[config.mk]
export PLATFORM = asap7
export DESIGN_NAME = lc2k_multicycle_ctrl
export DESIGN_NICKNAME = d
export VERILOG_FILES = /design/src/rtl/lc2k_multicycle_ctrl.sv
export SDC_FILE = /design/constraint.sdc
export NUM_CORES = 1
export LEC_CHECK = 0
export BUFFER_PORTS_ARGS = -buffer_cell BUFx2_ASAP7_75t_R
export CORE_ASPECT_RATIO = 1.1
export CORE_MARGIN = 3
export CORE_UTILIZATION = 30
export CORNER = BC
export DETAILED_ROUTE_END_ITERATION = 12
export PLACE_DENSITY = 0.58
export SYNTH_ARGS = -nofsm -noshare
export SYNTH_HDL_FRONTEND = slang
export SYNTH_SLANG_ARGS = --single-unit
[constraint.sdc]
# times in ps, capacitances in fF
create_clock -name clk -period 200 [get_ports clk]
set_input_delay 40 -clock clk [delete_from_list [all_inputs] [get_ports clk]]
set_output_delay 40 -clock clk [all_outputs]
set_load 5 [all_outputs]
[src/rtl/lc2k_multicycle_ctrl.sv]
// Multicycle LC2K control FSM: fetch, decode, execute, memory and writeback sequencing.
// Optional performance counters are enabled with the LC2K_PERF_CNT_EN macro.
module lc2k_multicycle_ctrl #(
    parameter int MEM_TIMEOUT = 16,
    parameter int CNT_W       = 32
) (
    input  logic             clk,
    input  logic             reset,
    input  logic [2:0]       opcode,
    input  logic             alu_eq,
    input  logic             mem_ack,
    output logic             mem_req,
    output logic             mem_we,
    output logic             mem_addr_sel,
    output logic             ir_write,
    output logic             CONTROL_ALUvalB,
    output logic [1:0]       alu_op,
    output logic             reg_write,
    output logic [1:0]       wb_sel,
    output logic             wb_dst,
    output logic             pc_write,
    output logic [1:0]       pc_sel,
    output logic             halted,
    output logic             bus_error
`ifdef LC2K_PERF_CNT_EN
    ,
    output logic [CNT_W-1:0] cycle_cnt,
    output logic [CNT_W-1:0] instret
`endif
);

    typedef enum logic [3:0] {
        S_FETCH, S_DECODE, S_EXEC, S_ALU_WB, S_ADDR, S_MEM_RD, S_MEM_WR,
        S_LW_WB, S_BEQ, S_BEQ_UPD, S_JALR, S_ADV, S_HALT, S_ERR
    } state_t;

    typedef struct packed {
        logic       mem_req;
        logic       mem_we;
        logic       mem_addr_sel;
        logic       ir_write;
        logic       val_b;
        logic [1:0] alu_op;
        logic       reg_write;
        logic [1:0] wb_sel;
        logic       wb_dst;
        logic       pc_write;
        logic [1:0] pc_sel;
        logic       halted;
        logic       bus_error;
    } ctl_t;

    localparam int TW = (MEM_TIMEOUT > 1) ? $clog2(MEM_TIMEOUT) : 1;

    state_t        state, next_state;
    logic [TW-1:0] tcnt;
    logic          eq_q;
    logic          in_mem;
    logic          timeout_hit;
    ctl_t          ctl;

    assign in_mem = (state == S_FETCH) || (state == S_MEM_RD) || (state == S_MEM_WR);
    // The counter holds the number of non-ack cycles already spent, so expiry is
    // the cycle in which it reads MEM_TIMEOUT-1 and the ack is still missing.
    assign timeout_hit = (MEM_TIMEOUT != 0) && (tcnt == TW'(MEM_TIMEOUT - 1));

    // NOTE: sequential state uses non-blocking assignments so every register
    // samples pre-edge values regardless of statement order.
    always_ff @(posedge clk) begin
        if (reset) begin
            state <= S_FETCH;
            tcnt  <= '0;
            eq_q  <= 1'b0;
        end else begin
            state <= next_state;
            if (state == S_BEQ)
                eq_q <= alu_eq;
            if (next_state != state)
                tcnt <= '0;
            else if (in_mem)
                tcnt <= tcnt + 1'b1;
        end
    end

    // NOTE: every signal written here gets a default first, so no path can
    // leave one unassigned and infer a latch.
    always_comb begin
        next_state = state;
        ctl        = '0;
        case (state)
            S_FETCH: begin
                ctl.mem_req  = 1'b1;
                ctl.ir_write = mem_ack;
                if (mem_ack)
                    next_state = S_DECODE;
                else if (timeout_hit)
                    next_state = S_ERR;
            end
            S_DECODE: begin
                case (opcode)
                    3'b000, 3'b001: next_state = S_EXEC;
                    3'b010, 3'b011: next_state = S_ADDR;
                    3'b100:         next_state = S_BEQ;
                    3'b101:         next_state = S_JALR;
                    3'b110:         next_state = S_HALT;
                    default:        next_state = S_ADV;
                endcase
            end
            S_EXEC: begin
                ctl.val_b  = 1'b1;
                ctl.alu_op = {1'b0, opcode[0]};
                next_state = S_ALU_WB;
            end
            S_ALU_WB: begin
                ctl.reg_write = 1'b1;
                ctl.pc_write  = 1'b1;
                next_state    = S_FETCH;
            end
            S_ADDR: begin
                next_state = opcode[0] ? S_MEM_WR : S_MEM_RD;
            end
            S_MEM_RD: begin
                ctl.mem_req      = 1'b1;
                ctl.mem_addr_sel = 1'b1;
                if (mem_ack)
                    next_state = S_LW_WB;
                else if (timeout_hit)
                    next_state = S_ERR;
            end
            S_MEM_WR: begin
                ctl.mem_req      = 1'b1;
                ctl.mem_we       = 1'b1;
                ctl.mem_addr_sel = 1'b1;
                if (mem_ack)
                    next_state = S_ADV;
                else if (timeout_hit)
                    next_state = S_ERR;
            end
            S_LW_WB: begin
                ctl.reg_write = 1'b1;
                ctl.wb_sel    = 2'b01;
                ctl.wb_dst    = 1'b1;
                ctl.pc_write  = 1'b1;
                next_state    = S_FETCH;
            end
            S_BEQ: begin
                ctl.val_b  = 1'b1;
                ctl.alu_op = 2'b10;
                next_state = S_BEQ_UPD;
            end
            S_BEQ_UPD: begin
                ctl.pc_write = 1'b1;
                ctl.pc_sel   = eq_q ? 2'b01 : 2'b00;
                next_state   = S_FETCH;
            end
            S_JALR: begin
                ctl.reg_write = 1'b1;
                ctl.wb_sel    = 2'b10;
                ctl.wb_dst    = 1'b1;
                ctl.pc_write  = 1'b1;
                ctl.pc_sel    = 2'b10;
                next_state    = S_FETCH;
            end
            S_ADV: begin
                ctl.pc_write = 1'b1;
                next_state   = S_FETCH;
            end
            S_HALT:  ctl.halted    = 1'b1;
            S_ERR:   ctl.bus_error = 1'b1;
            default: next_state    = S_FETCH;
        endcase
        // Reset forces every output low, so no request or write escapes mid-reset.
        if (reset)
            ctl = '0;
    end

    assign mem_req         = ctl.mem_req;
    assign mem_we          = ctl.mem_we;
    assign mem_addr_sel    = ctl.mem_addr_sel;
    assign ir_write        = ctl.ir_write;
    assign CONTROL_ALUvalB = ctl.val_b;
    assign alu_op          = ctl.alu_op;
    assign reg_write       = ctl.reg_write;
    assign wb_sel          = ctl.wb_sel;
    assign wb_dst          = ctl.wb_dst;
    assign pc_write        = ctl.pc_write;
    assign pc_sel          = ctl.pc_sel;
    assign halted          = ctl.halted;
    assign bus_error       = ctl.bus_error;

`ifdef LC2K_PERF_CNT_EN
    logic retire;
    assign retire = (next_state != state) &&
                    ((next_state == S_FETCH) || (next_state == S_HALT));

    always_ff @(posedge clk) begin
        if (reset) begin
            cycle_cnt <= '0;
            instret   <= '0;
        end else begin
            if ((state != S_HALT) && (state != S_ERR) && (cycle_cnt != '1))
                cycle_cnt <= cycle_cnt + 1'b1;
            if (retire && (instret != '1))
                instret <= instret + 1'b1;
        end
    end
`else
    logic unused_cfg;
    assign unused_cfg = ^CNT_W;
`endif

endmodule

==> flow_summary.toml, run 1 <==
[floorplanning]
dieHeight_um = 13.0
initial_core_util = 0.315
dieArea_um2 = 162
ios = 23
dieWidth_um = 12.4
num_rows = 25
coreArea_um2 = 43.0

[sta]
worst_pin_slew_ps = 31.4
rsz0062_at_grt = "true"
maxSlewViolCount = 0
period_needed_ps = 220
fin_ws_ps = -20.2
finClkSkew_ps = 2.08
relSlewSlack = 0.902
fmax_mhz = 4540
hold_violations = 0
tns_ps = -289
hold-worst-slack_ps = 26.6
fin_crit_sh = 1.10
setup_viol = 20

[layout]
fill_cells = 233
drive_gt1_frac = 0.641
syn_to_final_growth_pct = 65.8
regArea_um2 = 2.65
postLayoutCellArea_um2 = 22.4
multiInputGateArea_um2 = 9.89
nNetsFinal = 189
antennaDiodeCount = 0
fin_util = 0.522

[power_and_ir_drop]
power_leakage_nw = 19.0
vdd_drop_max_uv = 5570
clockPowerShare = 0.060
pwr-share-seq = 0.127
switching_share = 0.386
power.density_nw_per_um2 = 38900
power.switching_uw = 337
p_int_uw = 536
pwr-share-comb = 0.814

[run_status]
status = "finished, violations left"
violations = "negative setup slack"

[synthesis]
synth.net_count = 124
synth_cell_types = 29
netlist_area_um2 = 13.5
yosys_warnings = 1
syn_inst = 117
syn_avg_cell_area_um2 = 0.116
yosysSeqAreaShare = 0.194
synth-seq-cells = 9

[grt]
grt_max_degree = 11
track_usage = 0.0337
grt_pass1_vias = 1349
grt_pass1_wl_um = 689
overflow = 0

[critical_path]
worstSetupStartpoint = "state[0]"
crit_arrival_ps = 180
r2r-start = "state[0]"
crit_type = "reg -> out"
critPathLaunchType = "flop"
cp-end-kind = "output port"
crit_fanout = 8
cp.required_ps = 160

[placement]
gp_congestion = 0.515
place_area_um2 = 19.1
post-dp-hpwl_um = 321
placement.io_buffers = 22
pre_cts_ws_ps = -10.3

[clock_tree]
hold_buffers = 0
clock-sinks = 9
clkTransAtPathRegs_ps = 15
numCtsBuffers = 3
cts_tree = "done"
cts_buffer_depth = 2
htreeDepth = 1
insertion_delay_ps = 29
clock-root-buffer = "BUFx2"

[detailed_routing]
drt_iter0_drc = 44
drt-total-wl_um = 447
drc = 0
route.antenna.remaining_nets = 0
vias = 1415
viasPerCell = 6.13
wire_per_inst_um = 1.94
firstDrtPassIters = 4

[min_path]
hold_path_class = "in -> reg"
hold_start = "reset"

[job]
maxCapViolations = 0
[layer usage]
layer	global-route usage	vias up	routed length, µm
M1	-	560	-
M2	0.0609	751	146
M3	0.0639	93	203
M4	0.0269	11	77
M5	0.0137	0	19
M6	0	0	0
M7	0	-	0
[state kept, by name, summed over array words and instances, names as in the netlist]
name   flops
eq_q       1
state      4
tcnt       4
[worst paths after layout]
kind | end | slack [ps] | cells past startpoint
hold / removal | state[0] | 27 | 2
setup / recovery | reg_write | -20 | 8
hold reg to reg | eq_q | 57 | 2
setup reg to reg | tcnt[3] | -17 | 8
[worst max-delay path, stage by stage, from the launching register on]
cell,delay (ps)
DFFHQNx1,39
BUFx6f,17
INVx4,6
BUFx6f,12
OR3x1,19
OA21x2,13
OR3x1,19
INVx1,6
BUFx3,16
[kinds of logic after synthesis]
family,Yosys count,synth area share
AO/OA/AOI/OAI,23,0.211
XOR/XNOR,7,0.0830
buffers and inverters,21,0.111
flip-flops,9,0.194
AND/OR/NAND/NOR,57,0.401
[synth_stat cells, drive strengths merged]
library cell,instances,area share
BUF,11,0.073
AND3,10,0.065
INV,10,0.038
DFFHQN,9,0.19
AND4,8,0.061
NAND2,8,0.052
OA21,8,0.060
AND2,7,0.045
AND5,7,0.060
NOR2,7,0.045
OR3,6,0.039
OA211,5,0.043
XNOR2,5,0.059
AO21,2,0.013
AO221,2,0.022
OAI21,2,0.017
OR4,2,0.016
OR5,2,0.017
XOR2,2,0.024
AO211,1,0.017
AO31,1,0.017
AO33,1,0.011
OA33,1,0.011
[metrics by stage]
| step | power (mW) | cells |
|---|---|---|
| final | 0.873 | 231 |
| after global routing | 0.898 | 231 |
| after CTS | 0.860 | 229 |
| after detailed placement | 0.693 | 211 |
| after global placement | 0.690 | 211 |
| after floorplan | 0.505 | 117 |
[power by group through the flow]
stage,Sequential (mW),Combinational (mW),Clock (mW)
floorplan,0.113,0.393,0
global route,0.111,0.732,0.0545
global placement,0.111,0.579,0
CTS,0.111,0.698,0.0520
detailed placement,0.112,0.582,0
finish,0.110,0.710,0.0521
[layout by cell type (no fill, tap or decap), types with 2 or more instances in the layout]
cell,count
BUFx3,42
BUFx6f,22
AND3x1,10
BUFx2,10
NAND2x1,8
OA21x2,8
INVx1,7
DFFHQNx1,7
AND4x1,6
OR3x1,6
NOR2x1,6
AND5x1,6
OA211x2,5
XNOR2x2,5
AND2x4,4
AND2x2,3
XOR2x2,2
AND4x2,2
AO21x1,2
OR5x1,2
OAI21x1,2
AO221x1,2
DFFHQNx2,2
[timing repair]
item                                    in CTS  in global routing
hold endpoints to repair                     0                  0
endpoints found under the setup margin      20                 20
setup buffers                               14                  2
pin swaps                                   14                 10
resized for setup                           52                  2
[layout make-up]
| class | instances | area share |
|---|---|---|
| Sequential cell | 9 | 0.118 |
| Clock buffer | 4 | 0.0130 |
| Multi-Input combinational cell | 87 | 0.441 |
| Timing Repair Buffer | 71 | 0.338 |
| Inverter | 10 | 0.0253 |
| Tap cell | 50 | 0.0650 |
Power figures use the tool's default switching activity.
==> inputs of run 2 (changes only) <==
- PLACE_DENSITY: 0.58 -> not set
==> run 2 against run 1 <==
- clock power increased by 50%
- maximum frequency down 2.2%
- worst hold slack improved by 2.8 ps
- power increased by 5.1%
- critical path depth shrank 1
- final cell count increased by 0.87%
- the run still ends with negative setup slack unresolved
- sequential power rose by 6%
- highest routed layer unchanged
- non-clock buffer count increased by 2
- global-route usage decreased by 0.26 points
- via count decreased by 1.8%
- final area rose by 1.9%
- wire length fell by 5.4%
==> flow_summary.toml, run 2 (synthesis gave the netlist of run 1 again) <==
[detailed_routing]
wl_m2_um = 137
firstDrtPassIters = 2
drc = 0
route.antenna.remaining_nets = 0
wire_per_inst_um = 1.82
viasPerCell = 5.97
wl_m3_um = 218
drt_iter0_drc = 32
vias = 1390
drt-total-wl_um = 423
route.m4.wl_um = 59

[floorplanning]
dieHeight_um = 13.0
coreArea_um2 = 43.0
dieWidth_um = 12.4
dieArea_um2 = 162
ios = 23
num_rows = 25
initial_core_util = 0.315

[clock_tree]
numCtsBuffers = 3
clkTransAtPathRegs_ps = 14
htreeDepth = 1
insertion_delay_ps = 29
clock-root-buffer = "BUFx2"
hold_buffers = 0
cts_buffer_depth = 2
clock-sinks = 9
cts_tree = "done"

[sta]
worst_pin_slew_ps = 32.8
relSlewSlack = 0.897
finClkSkew_ps = 2.25
fmax_mhz = 4440
hold_violations = 0
fin_crit_sh = 1.13
setup_viol = 20
rsz0062_at_grt = "true"
maxSlewViolCount = 0
fin_ws_ps = -25.1
period_needed_ps = 225

[critical_path]
cp-end-kind = "output port"
cp.required_ps = 160
critPathLaunchType = "flop"
crit_type = "reg -> out"
crit_fanout = 5
crit_arrival_ps = 185

[layout]
fin_util = 0.532
antennaDiodeCount = 0
largestRegisters = "state (4), tcnt (4), eq_q (1)"
layout_commonest_cell = "BUFx3"
nNetsFinal = 191
drive_gt1_frac = 0.672
final_cell_mix = "BUFx3 (43), BUFx6f (20), AND3x1 (9), BUFx2 (9), OA21x2 (8)"
instances_no_fill = 233
syn_to_final_growth_pct = 69.1

[power_and_ir_drop]
power_leakage_nw = 19.2
p_int_uw = 576
switching_share = 0.372
pwr-share-comb = 0.787
power.switching_uw = 341
clockPowerShare = 0.085
power.density_nw_per_um2 = 40100
vdd_drop_max_uv = 7470
pwr-share-seq = 0.128

[grt]
overflow = 0
grt_pass1_wl_um = 644
grt_max_degree = 12
track_usage = 0.0311
grt_pass1_vias = 1326

[run_status]
violations = "negative setup slack"
status = "finished, violations left"

[placement]
dp.cells = 207
gp_congestion = 0.512
post-dp-hpwl_um = 314
placement.io_buffers = 22

[job]
maxCapViolations = 0

[min_path]
hold_path_class = "in -> reg"
## run 2: per-layer routing
metal,global-route usage,part of all wire,up-vias
M6,0,0,0
M4,0.0246,0.14,13
M1,-,-,564
M5,0.00609,0.019,0
M7,0,0,-
M2,0.0533,0.32,737
M3,0.0665,0.52,76
## run 2: layout make-up
type,instances,area [µm²]
Clock buffer,4,0.452
Timing Repair Buffer,73,7.58
Sequential cell,9,2.67
Multi-Input combinational cell,87,10.1
Tap cell,50,1.46
Inverter,10,0.598
Fill cell,211,20.1
## run 2: power by group through the flow
stage | Sequential [mW] | Combinational (mW) | Clock, mW
after floorplan | 0.113 | 0.393 | 0
after global placement | 0.117 | 0.538 | 0
after detailed placement | 0.118 | 0.541 | 0
after CTS | 0.116 | 0.659 | 0.0790
after global routing | 0.119 | 0.744 | 0.0814
final | 0.117 | 0.721 | 0.0782
## run 2: final timing paths
| check | startpoint | endpoint | slack, ps | depth (start not counted) |
|---|---|---|---|---|
| max | state[0] | reg_write | -25 | 7 |
| min | reset | state[0] | 29 | 2 |
| max reg2reg | state[0] | tcnt[1] | -14 | 7 |
| min reg2reg | eq_q | eq_q | 57 | 2 |
## run 2: timing repair
| action | in CTS | in global routing |
|---|---|---|
| resized for setup | 32 | 29 |
| setup buffers | 16 | 6 |
| endpoints found under the setup margin | 20 | 20 |
| pin swaps | 7 | 15 |
| gates cloned | 0 | 0 |
## run 2: metrics by stage
stage / power, mW / worst slack, ps / setup TNS, ps / area, µm² / hold slack (ps)
after global routing: 0.944 / -31.0 / -339 / 22.9 / 29.1
after global placement: 0.656 / -8.25 / -32.7 / 18.5 / 56.2
after CTS: 0.855 / -25.5 / -289 / 21.2 / 26.9
after detailed placement: 0.659 / -9.87 / -39.1 / 18.5 / 56.9
after floorplan: 0.505 / -4.97 / -19.9 / 13.7 / 51.1
final: 0.917 / -25.1 / -246 / 22.9 / 29.4
## run 2: worst max-delay path, stage by stage (launching register included)
cell	delay (ps)
DFFHQNx2	52
INVx2	11
BUFx6f	15
OR3x1	21
OA21x2	13
OR3x1	18
INVx1	6
BUFx3	16
==> inputs of run 3 (changes only) <==
- CORE_UTILIZATION: 30 -> 49
- PLACE_DENSITY: not set -> 0.77
==> run 3 against run 2 <==
- first-iteration DRC count up 41%
- highest routed layer unchanged
- largest cell class unchanged
- critical endpoint unchanged
- the flow still finishes with violations (negative setup slack)
- via count rose by 17%
- critical path depth up 1
- worst hold slack better by 2.7 ps
- register-to-register slack got worse by 6 ps
- maximum frequency decreased by 0.54%
- clock skew decreased by 0.67 ps
==> flow_summary.toml, run 3 (synthesis gave the netlist of run 1 again) <==
[detailed_routing]
viasPerCell = 7.18
wl_m2_um = 152
wl_m3_um = 283
route.antenna.remaining_nets = 0
drt_iter0_drc = 45
drc = 0
route.m4.wl_um = 106
wire_per_inst_um = 2.48
firstDrtPassIters = 3
vias = 1630
drt-total-wl_um = 563

[grt]
grt_pass1_wl_um = 833
track_usage = 0.0509
grt_max_degree = 10
grt_pass1_vias = 1512
overflow = 0

[clock_tree]
insertion_delay_ps = 30
hold_buffers = 0
htreeDepth = 1
cts_tree = "done"
clkTransAtPathRegs_ps = 15
numCtsBuffers = 3
clock-sinks = 9
clock-root-buffer = "BUFx2"
cts_buffer_depth = 2

[power_and_ir_drop]
power.density_nw_per_um2 = 41000
fin_total_pwr_uw = 941
power_leakage_nw = 20.0
vdd_drop_max_uv = 21200

[critical_path]
cp.required_ps = 160
crit_type = "reg -> out"
cp-end-kind = "output port"
critPathLaunchType = "flop"
crit_arrival_ps = 186
crit_fanout = 6

[job]
maxCapViolations = 0

[run_status]
status = "finished, violations left"
violations = "negative setup slack"

[layout]
largestRegisters = "state (4), tcnt (4), eq_q (1)"
regArea_um2 = 2.65
layout_commonest_cell = "BUFx3"
final_cell_mix = "BUFx3 (49), BUFx6f (20), BUFx2 (11)"
postLayoutCellArea_um2 = 22.9
nNetsFinal = 197
antennaDiodeCount = 0
syn_to_final_growth_pct = 69.6
multiInputGateArea_um2 = 9.94
fill_cells = 73
drive_gt1_frac = 0.667

[min_path]
hold_path_class = "in -> reg"

[floorplanning]
initial_core_util = 0.531
coreArea_um2 = 25.5
dieWidth_um = 11.0
ios = 23
dieArea_um2 = 127
dieHeight_um = 11.5
num_rows = 19

[placement]
post-dp-hpwl_um = 306
gp_congestion = 0.568
place_area_um2 = 18.4
placement.io_buffers = 22

[sta]
tns_ps = -380
finClkSkew_ps = 1.58
fin_crit_sh = 1.13
setup_viol = 20
fin_ws_ps = -26.3
rsz0062_at_grt = "true"
period_needed_ps = 226
relSlewSlack = 0.857
worst_pin_slew_ps = 45.9
fmax_mhz = 4420
maxSlewViolCount = 0
hold_violations = 0
## run 3: cell type report
class                           instances  area share
Multi-Input combinational cell         87       0.433
Inverter                               10      0.0260
Tap cell                               38      0.0483
Sequential cell                         9       0.116
Timing Repair Buffer                   79       0.364
Clock buffer                            4      0.0127
## run 3: repair_timing
item | CTS | global route
gates cloned | 1 | 0
setup endpoints to repair | 20 | 20
gates resized for setup | 55 | 1
pin swaps | 16 | 4
setup buffers | 23 | 2
## run 3: worst paths after layout
kind             from  slack (ps)        end  depth (start not counted)
max          state[0]         -26  reg_write                          8
min            alu_eq          32       eq_q                          2
max reg2reg  state[0]         -20    tcnt[0]                          8
min reg2reg      eq_q          61       eq_q                          2
## run 3: where the power goes
part | total, mW | leakage, nW | switching [mW] | internal (mW)
Sequential | 0.111 | 1.56 | 0.0139 | 0.0974
Combinational | 0.777 | 18.3 | 0.331 | 0.446
Clock | 0.0536 | 0.174 | 0.0271 | 0.0265
Total | 0.941 | 20.0 | 0.372 | 0.570
## run 3: per-stage QoR
step	hold slack (ps)	setup slack, ps	cells	util
after global routing	31.6	-28.8	227	0.900
after global placement	56.5	-6.71	197	0.723
after CTS	30.9	-21.5	225	0.892
final	32.2	-26.3	227	0.900
after detailed placement	57.0	-8.88	197	0.723
after floorplan	51.1	-4.97	117	-
## run 3: per-layer routing
metal	track usage	share of wire
M2	0.0934	0.27
M3	0.106	0.50
M4	0.0343	0.19
M5	0.0131	0.036
M6	0	0
M7	0	0
## run 3: worst max-delay path: stages, from the launching register on
cell	delay, ps
DFFHQNx1	43
BUFx6f	18
INVx5	6
BUFx6f	12
OR3x1	19
OA21x2	13
OR3x1	19
INVx1	7
BUFx3	16
